<file path="src/rtl/lsu_if.sv">
// lsu_if: request/response and data-memory signals of the load/store unit.
// slave is the controller side; master is the pipeline/memory side.
interface lsu_if #(
    parameter int CPU_WORD   = 32,
    parameter int ADDR_WIDTH = 32
);
    logic                  req_valid;
    logic                  req_ready;
    logic                  req_we;
    logic [2:0]            req_funct3;
    logic [ADDR_WIDTH-1:0] req_addr;
    logic [CPU_WORD-1:0]   req_wdata;
    logic                  resp_valid;
    logic [CPU_WORD-1:0]   resp_rdata;
    logic                  resp_err;
    logic                  stall;
    logic                  mem_req;
    logic                  mem_we;
    logic [ADDR_WIDTH-1:0] mem_addr;
    logic [3:0]            mem_be;
    logic [CPU_WORD-1:0]   mem_wdata;
    logic                  mem_ack;
    logic [CPU_WORD-1:0]   mem_rdata;

    modport slave (
        input  req_valid, req_we, req_funct3, req_addr, req_wdata,
        input  mem_ack, mem_rdata,
        output req_ready, resp_valid, resp_rdata, resp_err, stall,
        output mem_req, mem_we, mem_addr, mem_be, mem_wdata
    );

    modport master (
        output req_valid, req_we, req_funct3, req_addr, req_wdata,
        output mem_ack, mem_rdata,
        input  req_ready, resp_valid, resp_rdata, resp_err, stall,
        input  mem_req, mem_we, mem_addr, mem_be, mem_wdata
    );
endinterface

</file>
<file path="src/rtl/lsu_ctrl.sv">
// lsu_ctrl: load/store sequencer with req/ack memory handshake and timeout.
// Define LSU_MISALIGN_TRAP_EN to turn misaligned lh/lhu/sh/lw/sw into errors.
module lsu_ctrl #(
    parameter int CPU_WORD   = 32,
    parameter int ADDR_WIDTH = 32,
    parameter int TIMEOUT    = 15
) (
    input logic clk,
    input logic rst_n,
    lsu_if.slave bus
);
    localparam logic [1:0] S_IDLE   = 2'd0;
    localparam logic [1:0] S_ACCESS = 2'd1;
    localparam logic [1:0] S_RESP   = 2'd2;

    logic [1:0]          state;
    logic [7:0]          cnt;
    logic                we_q;
    logic [2:0]          f3_q;
    logic [1:0]          addr_q;
    logic                err_q;
    logic [CPU_WORD-1:0] rdata_q;

    logic                illegal;
    logic                misal;
    logic [3:0]          be_n;
    logic [CPU_WORD-1:0] wd_n;
    logic [7:0]          ld_b;
    logic [15:0]         ld_h;
    logic [CPU_WORD-1:0] ld_ext;

    always_comb begin
        if (bus.req_we)
            illegal = bus.req_funct3 > 3'b010;
        else
            illegal = (bus.req_funct3 == 3'b011) ||
                      (bus.req_funct3[2:1] == 2'b11);
`ifdef LSU_MISALIGN_TRAP_EN
        misal = ((bus.req_funct3[1:0] == 2'b01) && bus.req_addr[0]) ||
                ((bus.req_funct3[1:0] == 2'b10) &&
                 (bus.req_addr[1:0] != 2'b00));
`else
        misal = 1'b0;
`endif
    end

    // Store lanes are computed at accept so ACCESS sees stable registers.
    always_comb begin
        be_n = 4'b0000;
        wd_n = '0;
        if (bus.req_we) begin
            unique case (1'b1)
                (bus.req_funct3[1:0] == 2'b00): begin
                    be_n = 4'b0001 << bus.req_addr[1:0];
                    wd_n = {4{bus.req_wdata[7:0]}};
                end
                (bus.req_funct3[1:0] == 2'b01): begin
                    be_n = 4'b0011 << {bus.req_addr[1], 1'b0};
                    wd_n = {2{bus.req_wdata[15:0]}};
                end
                default: begin
                    be_n = 4'b1111;
                    wd_n = bus.req_wdata;
                end
            endcase
        end
    end

    always_comb begin
        ld_b = bus.mem_rdata[{addr_q, 3'b000} +: 8];
        ld_h = bus.mem_rdata[{addr_q[1], 4'b0000} +: 16];
        unique case (1'b1)
            (f3_q == 3'b000): ld_ext = {{24{ld_b[7]}}, ld_b};
            (f3_q == 3'b001): ld_ext = {{16{ld_h[15]}}, ld_h};
            (f3_q == 3'b100): ld_ext = {24'd0, ld_b};
            (f3_q == 3'b101): ld_ext = {16'd0, ld_h};
            default:          ld_ext = bus.mem_rdata;
        endcase
    end

    always_ff @(posedge clk or negedge rst_n) begin
        if (!rst_n) begin
            state         <= S_IDLE;
            cnt           <= 8'd0;
            we_q          <= 1'b0;
            f3_q          <= 3'd0;
            addr_q        <= 2'd0;
            err_q         <= 1'b0;
            rdata_q       <= '0;
            bus.mem_we    <= 1'b0;
            bus.mem_addr  <= '0;
            bus.mem_be    <= 4'b0000;
            bus.mem_wdata <= '0;
        end else begin
            unique case (state)
                S_IDLE: begin
                    if (bus.req_valid) begin
                        we_q   <= bus.req_we;
                        f3_q   <= bus.req_funct3;
                        addr_q <= bus.req_addr[1:0];
                        if (illegal || misal) begin
                            state   <= S_RESP;
                            err_q   <= 1'b1;
                            rdata_q <= '0;
                        end else begin
                            state         <= S_ACCESS;
                            cnt           <= 8'd0;
                            bus.mem_we    <= bus.req_we;
                            bus.mem_addr  <= {bus.req_addr[ADDR_WIDTH-1:2], 2'b00};
                            bus.mem_be    <= be_n;
                            bus.mem_wdata <= wd_n;
                        end
                    end
                end
                S_ACCESS: begin
                    if (bus.mem_ack) begin
                        state   <= S_RESP;
                        err_q   <= 1'b0;
                        rdata_q <= we_q ? '0 : ld_ext;
                    end else if (cnt == 8'(TIMEOUT - 1)) begin
                        state   <= S_RESP;
                        err_q   <= 1'b1;
                        rdata_q <= '0;
                    end else begin
                        cnt <= cnt + 8'd1;
                    end
                end
                S_RESP:  state <= S_IDLE;
                default: state <= S_IDLE;
            endcase
        end
    end

    assign bus.req_ready  = (state == S_IDLE);
    assign bus.stall      = (state != S_IDLE);
    assign bus.mem_req    = (state == S_ACCESS);
    assign bus.resp_valid = (state == S_RESP);
    assign bus.resp_err   = (state == S_RESP) && err_q;
    assign bus.resp_rdata = rdata_q;
endmodule

</file>
<file path="src/flat_wrapper.sv">
// flat-port wrapper written by rule: the top's interface ports become plain ports
module lsu_ctrl_flat 
#(
    parameter int CPU_WORD   = 32,
    parameter int ADDR_WIDTH = 32,
    parameter int TIMEOUT    = 15
)
  (clk, rst_n, bus_req_valid, bus_req_we, bus_req_funct3, bus_req_addr, bus_req_wdata, bus_mem_ack, bus_mem_rdata, bus_req_ready, bus_resp_valid, bus_resp_rdata, bus_resp_err, bus_stall, bus_mem_req, bus_mem_we, bus_mem_addr, bus_mem_be, bus_mem_wdata);
  lsu_if #(.CPU_WORD(CPU_WORD), .ADDR_WIDTH(ADDR_WIDTH)) bus_i ();
  input logic clk;
  input logic rst_n;
  input wire logic [$bits(bus_i.req_valid)-1:0] bus_req_valid;
  input wire logic [$bits(bus_i.req_we)-1:0] bus_req_we;
  input wire logic [$bits(bus_i.req_funct3)-1:0] bus_req_funct3;
  input wire logic [$bits(bus_i.req_addr)-1:0] bus_req_addr;
  input wire logic [$bits(bus_i.req_wdata)-1:0] bus_req_wdata;
  input wire logic [$bits(bus_i.mem_ack)-1:0] bus_mem_ack;
  input wire logic [$bits(bus_i.mem_rdata)-1:0] bus_mem_rdata;
  output wire logic [$bits(bus_i.req_ready)-1:0] bus_req_ready;
  output wire logic [$bits(bus_i.resp_valid)-1:0] bus_resp_valid;
  output wire logic [$bits(bus_i.resp_rdata)-1:0] bus_resp_rdata;
  output wire logic [$bits(bus_i.resp_err)-1:0] bus_resp_err;
  output wire logic [$bits(bus_i.stall)-1:0] bus_stall;
  output wire logic [$bits(bus_i.mem_req)-1:0] bus_mem_req;
  output wire logic [$bits(bus_i.mem_we)-1:0] bus_mem_we;
  output wire logic [$bits(bus_i.mem_addr)-1:0] bus_mem_addr;
  output wire logic [$bits(bus_i.mem_be)-1:0] bus_mem_be;
  output wire logic [$bits(bus_i.mem_wdata)-1:0] bus_mem_wdata;
  assign bus_i.req_valid = bus_req_valid;
  assign bus_i.req_we = bus_req_we;
  assign bus_i.req_funct3 = bus_req_funct3;
  assign bus_i.req_addr = bus_req_addr;
  assign bus_i.req_wdata = bus_req_wdata;
  assign bus_i.mem_ack = bus_mem_ack;
  assign bus_i.mem_rdata = bus_mem_rdata;
  assign bus_req_ready = bus_i.req_ready;
  assign bus_resp_valid = bus_i.resp_valid;
  assign bus_resp_rdata = bus_i.resp_rdata;
  assign bus_resp_err = bus_i.resp_err;
  assign bus_stall = bus_i.stall;
  assign bus_mem_req = bus_i.mem_req;
  assign bus_mem_we = bus_i.mem_we;
  assign bus_mem_addr = bus_i.mem_addr;
  assign bus_mem_be = bus_i.mem_be;
  assign bus_mem_wdata = bus_i.mem_wdata;
  lsu_ctrl #(.CPU_WORD(CPU_WORD), .ADDR_WIDTH(ADDR_WIDTH), .TIMEOUT(TIMEOUT)) u_core (.clk(clk), .rst_n(rst_n), .bus(bus_i));
endmodule
</file>
<file path="config.mk">
export PLATFORM = asap7
export DESIGN_NAME = lsu_ctrl_flat
export DESIGN_NICKNAME = d
export VERILOG_FILES = /design/src/rtl/lsu_if.sv /design/src/rtl/lsu_ctrl.sv /design/src/flat_wrapper.sv
export SDC_FILE = /design/constraint.sdc
export NUM_CORES = 1
export LEC_CHECK = 0
export BUFFER_PORTS_ARGS = -buffer_cell BUFx4_ASAP7_75t_R
export CAP_MARGIN = 30
export CORE_UTILIZATION = 48
export CORNER = BC
export DETAILED_ROUTE_END_ITERATION = 10
export PLACE_DENSITY = 0.77
export RECOVER_POWER = 100
export SLEW_MARGIN = 15
export SYNTH_ARGS = -nofsm -noshare
export SYNTH_HDL_FRONTEND = slang
export SYNTH_SLANG_ARGS = --single-unit
</file>
<file path="constraint.sdc">
# times in ps, capacitances in fF
create_clock -name clk -period 203 [get_ports clk]
set_input_delay 40.6 -clock clk [delete_from_list [all_inputs] [get_ports clk]]
set_output_delay 40.6 -clock clk [all_outputs]
set_load 1 [all_outputs]
</file>
==> results.py, run 1 <==
metrics = {
    "status": {
        "status": "complete, but fails checks",
        "violations": "setup timing",
    },
    "pwr": {
        "power_frac_comb_pct": 42.3,
        "peakVddDrop_mv": 9.49,
        "p_clk_share_pct": 27.4,
        "switching_share_pct": 31.1,
        "p_seq_share_pct": 30.3,
        "power_mw": 3.96,
        "leakage_nw": 67.0,
        "p_sw_mw": 1.23,
        "power_density_nw_per_um2": 31500,
        "p_int_mw": 2.73,
    },
    "grt": {
        "use_m3_pct": 19.3,
        "grt_busiest_layer": "M2",
        "m4_usage_pct": 5.48,
        "overflow": 0,
        "m2_usage_pct": 24.4,
        "grt_max_degree": 44,
        "grt_pass1_vias": 6627,
        "grt_usage_pct": 10.8,
        "grt_pass1_wl_mm": 3.37,
    },
    "clocking": {
        "clock-sinks": 116,
        "cts_buffers": 17,
        "cts_tree": "done",
        "clockRootBuffer": "BUFx4",
        "clk_latency_ps": 61,
        "cts.reportedPaths.clkPinSlew_ps": 11,
        "htree_num_levels": 4,
        "clk_path_buf_depth": 2,
    },
    "placed_design": {
        "post-dp-hpwl_mm": 1.61,
        "gp_congestion": 0.565,
        "dp_slack_ps": 7.76,
        "port_buffers": 207,
    },
    "detailed_routing": {
        "drt_iter0_markers": 129,
        "m4_wirelength_um": 289,
        "avgViaCountPerCell": 6.56,
        "wl_m2_um": 762,
        "dr.pass1.iters": 3,
        "wl_mm": 2.18,
        "dr_total_vias": 7178,
        "wl_m3_um": 991,
        "route.detailed.drc": 0,
        "ant_nets": 0,
        "wire_per_inst_um": 1.99,
    },
    "layout": {
        "drive_above_1_share_pct": 46.1,
        "nets": 1088,
        "fin_util_pct": 70.5,
        "n_fill_cell": 972,
        "multiInputGateArea_um2": 36.3,
        "seqCellArea_um2": 44.0,
        "antenna_cells": 0,
        "area_growth_pct": 42.8,
    },
    "sta": {
        "clock_skew_ps": 3.03,
        "tightest_slew_ps": 134,
        "fin_hold_ws_ps": 3.07,
        "period_share_pct": 102,
        "finalCriticalPeriod_ps": 206,
        "hold_viol": 0,
        "drv_slew": 0,
        "rsz0062_at_grt": "yes",
        "setup_viol": 25,
        "slew_headroom_pct": 58.1,
        "layout_setup_ws_ps": -3.38,
        "fmax_mhz": 4850,
    },
    "critical_path": {
        "worstPathArrival_ps": 261,
        "cp-start-kind": "register",
        "startpoint": "u_core.state[0]",
        "r2r_start": "u_core.state[0]",
        "required_ps": 258,
        "cp_max_fo": 9,
        "reg2reg_setup_slack_ps": -3,
        "r2r_cells": 8,
        "critPathCaptureType": "register",
        "path_class": "register to register",
        "r2r-end": "u_core.bus.resp_rdata[25]",
        "crit_end": "u_core.bus.resp_rdata[25]",
    },
    "worst_hold_path": {
        "min_path_type": "primary input to register",
    },
    "synth": {
        "synth_top_area_share_pct": 49.9,
        "synthTopCellsByCount": "DFFASRHQNx1 (116), INVx1 (114), AO21x1 (87)",
        "ys_top_cells_by_area": "DFFASRHQNx1 (50%), AO21x1 (8.6%), AND2x2 (6.4%), INVx1 (5.7%), AO22x1 (4.6%)",
        "async_reset_ff_share_pct": 100,
        "syn_inst": 620,
        "synth-seq-area-share_pct": 49.9,
        "post-synth-top-count-cell": "DFFASRHQNx1",
        "syn_area_um2": 88.2,
        "yosys_most_used_dff": "DFFASRHQNx1",
        "yosys_warnings": 1,
        "ys_ff_latch": 116,
        "avgSynthCellArea_um2": 0.142,
        "ys_types": 37,
        "synth_top_area_cell": "DFFASRHQNx1",
    },
    "die": {
        "start_util_pct": 49.4,
        "fp.dieW_um": 15.6,
        "ios": 210,
        "core_um2": 179,
        "die_y_um": 15.6,
        "die_area_um2": 242,
        "row_count": 49,
    },
    "run": {
        "cap_violations": 0,
    },
}
==> area by class of cell <==
class	instances	area share, %
clock inverter	8	0.556
clock buffer	24	3.85
timing repair buffer	265	21.2
multi-input combinational	348	28.9
tie	118	4.10
sequential	116	34.9
inverter	118	4.17
tap	98	2.27
==> sequential cells by signal, indices dropped and copies added, names as in the netlist <==
register               cells
u_core.bus.mem_wdata      32
u_core.bus.resp_rdata     32
u_core.bus.mem_addr       30
u_core.cnt                 8
u_core.bus.mem_be          4
u_core.f3_q                3
u_core.addr_q              2
u_core.state               2
u_core.bus.mem_we          1
u_core.err_q               1
u_core.we_q                1
==> worst max-delay path, stage by stage (launching register included) <==
cell,delay (ps)
DFFASRHQNx1,49
BUFx3,18
INVx3,6
BUFx6f,13
AND3x4,18
AND2x4,13
OR3x2,34
BUFx12f,19
AO221x2,25
==> per-stage QoR <==
step	cell area (µm²)	setup TNS [ps]	instances
6_report	126	-37.6	1095
5_1_grt	126	-213	1095
3_3_place_gp	117	0	1033
3_5_place_dp	117	0	1033
2_1_floorplan	93.2	0	736
4_1_cts	124	-14.9	1083
==> routing by layer <==
layer / vias up / share of wire (%)
M7: - / 0
M6: 0 / 0
M1: 2670 / -
M5: 0 / 6.4
M2: 3856 / 35
M3: 526 / 45
M4: 126 / 13
==> cell usage in the layout (no fill, tap or decap), drive strengths merged <==
cell type,count
OA211,12
OR2,18
NAND2,18
DFFASRHQN,116
AND2,64
AOI21,13
AO221,16
OR3,6
OAI22,2
OR4,1
NOR2,6
NAND3,1
OA31,1
AOI22,1
OA22,1
AND5,1
OAI21,11
AND4,2
AND3,8
AO22,31
AO32,9
AO21,88
NOR3,2
BUF,289
TIELO,2
INV,126
OA21,36
TIEHI,116
==> cells by family (layout without fill, tap and decap cells) <==
kind of cell,after synthesis,after routing,share of synthesized area (%)
other,2,118,0.0992
AOI/OAI and AO/OA,220,221,27.2
DFF,116,116,49.9
buffers and inverters,155,415,9.44
and+or+nand+nor,127,127,13.4
==> how the worst min path moves through the flow <==
stage                      startpoint                        end  slack [ps]  cells after the start
floorplan                       rst_n           u_core.addr_q[0]          24                      0
global placement         u_core.err_q               u_core.err_q          41                      1
detailed placement       u_core.err_q               u_core.err_q          41                      1
CTS                 bus_mem_rdata[31]  u_core.bus.resp_rdata[31]           1                      2
global route        bus_mem_rdata[28]  u_core.bus.resp_rdata[28]         0.1                      2
finish              bus_mem_rdata[31]  u_core.bus.resp_rdata[31]           3                      2
==> power by group through the flow <==
| stage | sequential, mW | clock, mW | combinational, mW |
|---|---|---|---|
| floorplan | 1.20 | 0 | 0.964 |
| global placement | 1.21 | 0 | 1.59 |
| CTS | 1.20 | 1.09 | 1.64 |
| global route | 1.21 | 1.12 | 1.75 |
| finish | 1.20 | 1.08 | 1.68 |
| detailed placement | 1.21 | 0 | 1.60 |
==> what timing repair did <==
action / in CTS / in global routing
gates resized for setup: 13 / 15
setup endpoints to repair: 5 / 36
hold buffers: 12 / 1
cloned: 0 / 5
pin swaps: 3 / 21
endpoints found under the hold margin: 47 / 1
setup buffers: 6 / 6
Note: power is estimated with default switching activity, not from simulation.
==> inputs of run 2 (changes only) <==
==> constraint.sdc (replaced) <==
# times in ps, capacitances in fF
create_clock -name clk -period 203 [get_ports clk]
set_input_delay 40.6 -clock clk [delete_from_list [all_inputs] [get_ports clk]]
set_output_delay 40.6 -clock clk [all_outputs]
set_load 2 [all_outputs]
==> run 2 against run 1 <==
The flow still finishes with violations (setup timing). Utilization is essentially flat. Design area hardly changed. Cell count about the same. Sequential share of layout area is essentially flat. Die area did not move. Non-clock buffer count up 1. Clock power is essentially flat.
==> results.py, run 2 (synthesis results as in run 1) <==
metrics = {
    "sta": {
        "finalSetupTns_ps": -41.1,
        "rsz0062_at_grt": "yes",
        "setup_viol": 24,
        "finalCriticalPeriod_ps": 207,
        "tightest_slew_ps": 133,
        "hold_viol": 0,
        "drv_slew": 0,
        "clock_skew_ps": 3.07,
        "layout_setup_ws_ps": -3.74,
        "slew_headroom_pct": 58.4,
        "period_share_pct": 102,
        "fmax_mhz": 4840,
    },
    "clocking": {
        "htree_num_levels": 4,
        "clock-sinks": 116,
        "cts_tree": "done",
        "clk_path_buf_depth": 2,
        "clockRootBuffer": "BUFx4",
        "cts_buffers": 17,
        "clk_latency_ps": 61,
        "cts.reportedPaths.clkPinSlew_ps": 11,
    },
    "critical_path": {
        "reg2reg_setup_slack_ps": -4,
        "r2r_start": "u_core.state[0]",
        "cp-start-kind": "register",
        "critical_path.max_stage_delay_ps": 49,
        "required_ps": 162,
        "worstPathArrival_ps": 166,
        "cp_max_fo": 4,
        "crit_chain": "BUFx3 > AND3x1 > BUFx4f",
        "critPathCaptureType": "primary output",
        "path_class": "register to primary output",
        "slowest_stage": "DFFASRHQNx1",
        "r2r_cells": 8,
        "r2r-end": "u_core.bus.resp_rdata[23]",
    },
    "layout": {
        "finalNonFillerCells": 1096,
        "final_common_cell": "BUFx4",
        "area_growth_pct": 42.9,
        "fin_util_pct": 70.5,
        "final_cell_mix": "BUFx4 (202), DFFASRHQNx1 (116), TIEHIx1 (116)",
        "drive_above_1_share_pct": 46.2,
        "antenna_cells": 0,
        "nets": 1089,
        "seqCellArea_um2": 44.0,
        "n_fill_cell": 971,
        "multiInputGateArea_um2": 36.3,
    },
    "run": {
        "cap_violations": 0,
    },
    "placed_design": {
        "post-dp-hpwl_mm": 1.61,
        "dp.cells": 1033,
        "dp_slack_ps": 7.76,
        "gp_congestion": 0.565,
        "port_buffers": 207,
    },
    "grt": {
        "grt_max_degree": 44,
        "grt_pass1_wl_mm": 3.37,
        "grt_pass1_vias": 6627,
        "grt_usage_pct": 10.8,
        "overflow": 0,
    },
    "detailed_routing": {
        "avgViaCountPerCell": 6.53,
        "wl_mm": 2.18,
        "drt_iter0_markers": 142,
        "dr.pass1.iters": 4,
        "dr_total_vias": 7160,
        "wire_per_inst_um": 1.99,
        "ant_nets": 0,
        "route.detailed.drc": 0,
    },
    "die": {
        "die_y_um": 15.6,
        "row_count": 49,
        "die_area_um2": 242,
        "ios": 210,
        "fp.dieW_um": 15.6,
        "start_util_pct": 49.4,
        "core_um2": 179,
    },
    "worst_hold_path": {
        "hold_path.startpoint": "bus_mem_rdata[22]",
        "hold_end": "u_core.bus.resp_rdata[22]",
        "holdPathStages": 2,
        "min_path_type": "primary input to register",
    },
    "status": {
        "violations": "setup timing",
        "status": "complete, but fails checks",
    },
    "pwr": {
        "leakage_nw": 67.1,
        "power_density_nw_per_um2": 32200,
        "power_mw": 4.05,
        "peakVddDrop_mv": 9.58,
    },
}
-- run 2: changes by cell type in the layout (fill, tap and decap cells not counted) --
cell and change:
BUFx3 +1
-- run 2: what timing repair did --
action                     CTS  global route
pin swaps                    3            20
setup buffers                6             7
hold buffers                12             1
setup endpoints to repair    5            37
gates cloned                 0             5
hold endpoints to repair    47             1
gates resized for setup     13            15
-- run 2: metal layers --
metal	routed length, µm	track usage [%]	vias up	part of all wire [%]
M3	992	19.3	517	45
M1	-	-	2672	-
M2	763	24.4	3848	35
M5	134	4.75	0	6.1
M4	294	5.48	123	13
M7	0	0	-	0
M6	0	0	0	0
-- run 2: final cells by class --
| class | instances | share of cell area [%] |
|---|---|---|
| multi-input combinational | 348 | 28.9 |
| clock inverter | 8 | 0.556 |
| sequential | 116 | 34.9 |
| inverter | 118 | 4.17 |
| tie | 118 | 4.10 |
| timing repair buffer | 266 | 21.3 |
| tap | 98 | 2.27 |
| clock buffer | 24 | 3.84 |
-- run 2: stage by stage --
stage / cell area (µm²) / hold WS (ps)
2_1_floorplan: 93.2 / 23.7
3_3_place_gp: 117 / 41.0
3_5_place_dp: 117 / 41.0
4_1_cts: 124 / 1.42
5_1_grt: 126 / 0.0974
6_report: 126 / 3.01
-- run 2: worst max-delay path by stage --
| stage | depth (start not counted) | endpoint | start |
|---|---|---|---|
| after floorplan | 6 | u_core.bus.resp_rdata[21] | u_core.state[0] |
| after global placement | 6 | u_core.bus.mem_addr[3] | bus_req_funct3[0] |
| after detailed placement | 6 | u_core.bus.mem_addr[6] | bus_req_funct3[0] |
| after CTS | 3 | bus_resp_err | u_core.state[0] |
| after global routing | 3 | bus_resp_err | u_core.state[0] |
| final | 3 | bus_resp_err | u_core.state[0] |
-- run 2: worst max-delay path, delay by kind of cell (launching register included) --
kind	cells	cell delay, ps
buffers and inverters	2	36
AND/OR/NAND/NOR	1	20
flip-flops	1	49
-- run 2: report_power, final --
part,switching (mW),internal [mW],total [mW]
combinational,0.813,0.956,1.77
sequential,0.114,1.08,1.20
clock,0.391,0.692,1.08
total,1.32,2.73,4.05
==> inputs of run 3 (changes only) <==
--- a/config.mk
+++ b/config.mk
@@ -12,6 +12,7 @@
 export DETAILED_ROUTE_END_ITERATION = 10
 export PLACE_DENSITY = 0.77
 export RECOVER_POWER = 100
+export REMOVE_ABC_BUFFERS = 1
 export SLEW_MARGIN = 15
 export SYNTH_ARGS = -nofsm -noshare
 export SYNTH_HDL_FRONTEND = slang
==> run 3 against run 2 <==
The run still ends with setup timing unresolved. Largest power group unchanged. Non-clock buffer count increased by 3. Register-to-register slack got worse by 4 ps. Flip-flop and latch count unchanged. Sequential power about the same. Clock skew increased by 0.84 ps. Maximum frequency decreased by 1.7%. Utilization decreased by 0.20 points. Clock power decreased by 6%.
==> results.py, run 3 (synthesis results as in run 1) <==
metrics = {
    "status": {
        "status": "complete, but fails checks",
        "violations": "setup timing",
    },
    "grt": {
        "grt_max_degree": 49,
        "grt_pass1_vias": 6785,
        "grt_usage_pct": 10.9,
        "overflow": 0,
        "grt_pass1_wl_mm": 3.38,
    },
    "clocking": {
        "clk_path_buf_depth": 2,
        "cts_tree": "done",
        "clock-sinks": 116,
        "cts_buffers": 17,
        "clockRootBuffer": "BUFx4",
        "cts.reportedPaths.clkPinSlew_ps": 12,
        "htree_num_levels": 4,
        "clk_latency_ps": 61,
    },
    "detailed_routing": {
        "route.detailed.drc": 0,
        "wire_per_inst_um": 1.99,
        "wl_mm": 2.19,
        "avgViaCountPerCell": 6.60,
        "ant_nets": 0,
        "drt_iter0_markers": 192,
        "dr_total_vias": 7249,
        "dr.pass1.iters": 4,
    },
    "sta": {
        "drv_slew": 0,
        "setup_viol": 55,
        "finalCriticalPeriod_ps": 210,
        "slew_headroom_pct": 62.4,
        "rsz0062_at_grt": "yes",
        "finalSetupTns_ps": -160,
        "hold_viol": 0,
        "tightest_slew_ps": 120,
        "fmax_mhz": 4750,
        "layout_setup_ws_ps": -7.36,
        "period_share_pct": 104,
        "clock_skew_ps": 3.91,
    },
    "run": {
        "cap_violations": 0,
    },
    "placed_design": {
        "port_buffers": 207,
        "post-dp-hpwl_mm": 1.62,
        "dp_slack_ps": -0.995,
        "dp.cells": 1035,
        "gp_congestion": 0.571,
    },
    "layout": {
        "final_cell_mix": "BUFx4 (203), DFFASRHQNx1 (116), TIEHIx1 (116)",
        "final_common_cell": "BUFx4",
        "area_growth_pct": 42.4,
        "nets": 1092,
        "finalNonFillerCells": 1099,
        "antenna_cells": 0,
        "drive_above_1_share_pct": 46.8,
        "n_fill_cell": 987,
    },
    "critical_path": {
        "crit_chain": "BUFx3 > INVx2 > BUFx3 > AND3x1 > AND2x2 > OR3x2 > BUFx12f > AO221x2",
        "path_class": "register to register",
        "crit_buf_inv": 4,
        "critPathCaptureType": "register",
        "cp_max_fo": 30,
        "worstPathArrival_ps": 256,
        "crit_family": "buffers and inverters",
        "cpMostUsedCell": "BUFx3",
        "required_ps": 249,
        "critical_path.max_stage_delay_ps": 49,
        "cp-start-kind": "register",
        "slowest_stage": "DFFASRHQNx1",
    },
    "pwr": {
        "p_sw_mw": 1.34,
        "p_seq_share_pct": 30.2,
        "leakage_nw": 66.6,
        "p_int_mw": 2.62,
        "power_frac_comb_pct": 44.4,
        "power_density_nw_per_um2": 31600,
        "switching_share_pct": 33.9,
        "peakVddDrop_mv": 9.82,
        "p_clk_share_pct": 25.4,
    },
    "die": {
        "row_count": 49,
        "core_um2": 179,
        "fp.dieW_um": 15.6,
        "die_y_um": 15.6,
        "die_area_um2": 242,
        "start_util_pct": 49.4,
        "ios": 210,
    },
    "worst_hold_path": {
        "min_path_type": "primary input to register",
    },
}
run 3: cell count changes in the layout (fill, tap and decap cells not counted), moves of 2 or more:
cell,before,now
AO22x1,31,28
BUFx3,32,35
BUFx2,19,22
AO22x2,0,3
INVx5,3,8
AND2x4,3,1
BUFx6f,10,5
BUFx12,6,2
AND2x2,61,63
run 3: metal layers:
layer / wire [µm] / global-route usage (%) / share of wire, % / up-vias
M1: - / - / - / 2677
M2: 793 / 24.4 / 36 / 3917
M3: 1040 / 21.3 / 47 / 514
M4: 246 / 3.80 / 11 / 141
M5: 112 / 3.96 / 5.1 / 0
M6: 0 / 0 / 0 / 0
M7: 0 / 0 / 0 / -
run 3: layout make-up:
type | count | area, µm² | area share, %
clock inverter | 12 | 1.14 | 0.906
multi-input combinational | 348 | 36.3 | 28.9
tap | 98 | 2.86 | 2.28
inverter | 118 | 5.26 | 4.19
clock buffer | 20 | 4.01 | 3.19
sequential | 116 | 44.0 | 35.0
timing repair buffer | 269 | 26.9 | 21.4
tie | 118 | 5.16 | 4.11
run 3: repair_timing:
action | CTS | global route
pin swaps | 1 | 7
hold endpoints to repair | 41 | 6
gates resized for setup | 8 | 14
setup buffers | 9 | 5
endpoints found under the setup margin | 5 | 73
cloned | 0 | 1
hold buffers | 12 | 5
run 3: per-stage QoR:
step | hold WS [ps] | util [%] | total power, mW | cell area, µm²
2_1_floorplan | 23.7 | - | 2.20 | 90.1
3_3_place_gp | 40.7 | 65.6 | 2.90 | 117
3_5_place_dp | 41.1 | 65.6 | 2.91 | 117
4_1_cts | 0.0102 | 69.5 | 3.95 | 124
5_1_grt | 0.100 | 70.3 | 4.09 | 126
6_report | 2.48 | 70.3 | 3.97 | 126
run 3: path summary, 6_finish.rpt:
| check | startpoint | end | slack [ps] | depth (start not counted) |
|---|---|---|---|---|
| max | u_core.state[0] | u_core.bus.resp_rdata[18] | -7 | 8 |
| min | bus_mem_rdata[19] | u_core.bus.resp_rdata[19] | 2 | 2 |
| max reg2reg | u_core.state[0] | u_core.bus.resp_rdata[18] | -7 | 8 |
| min reg2reg | u_core.err_q | u_core.err_q | 42 | 1 |
| max in group asynchronous | rst_n | u_core.bus.mem_addr[27] | 79 | 4 |
| min in group asynchronous | rst_n | u_core.bus.resp_rdata[7] | 17 | 3 |
run 3: power by group through the flow:
| stage | Sequential [mW] | Clock (mW) | Combinational, mW |
|---|---|---|---|
| after floorplan | 1.24 | 0 | 0.959 |
| after global placement | 1.21 | 0 | 1.69 |
| after detailed placement | 1.21 | 0 | 1.69 |
| after CTS | 1.20 | 1.02 | 1.74 |
| after global routing | 1.21 | 1.04 | 1.83 |
| final | 1.20 | 1.01 | 1.76 |
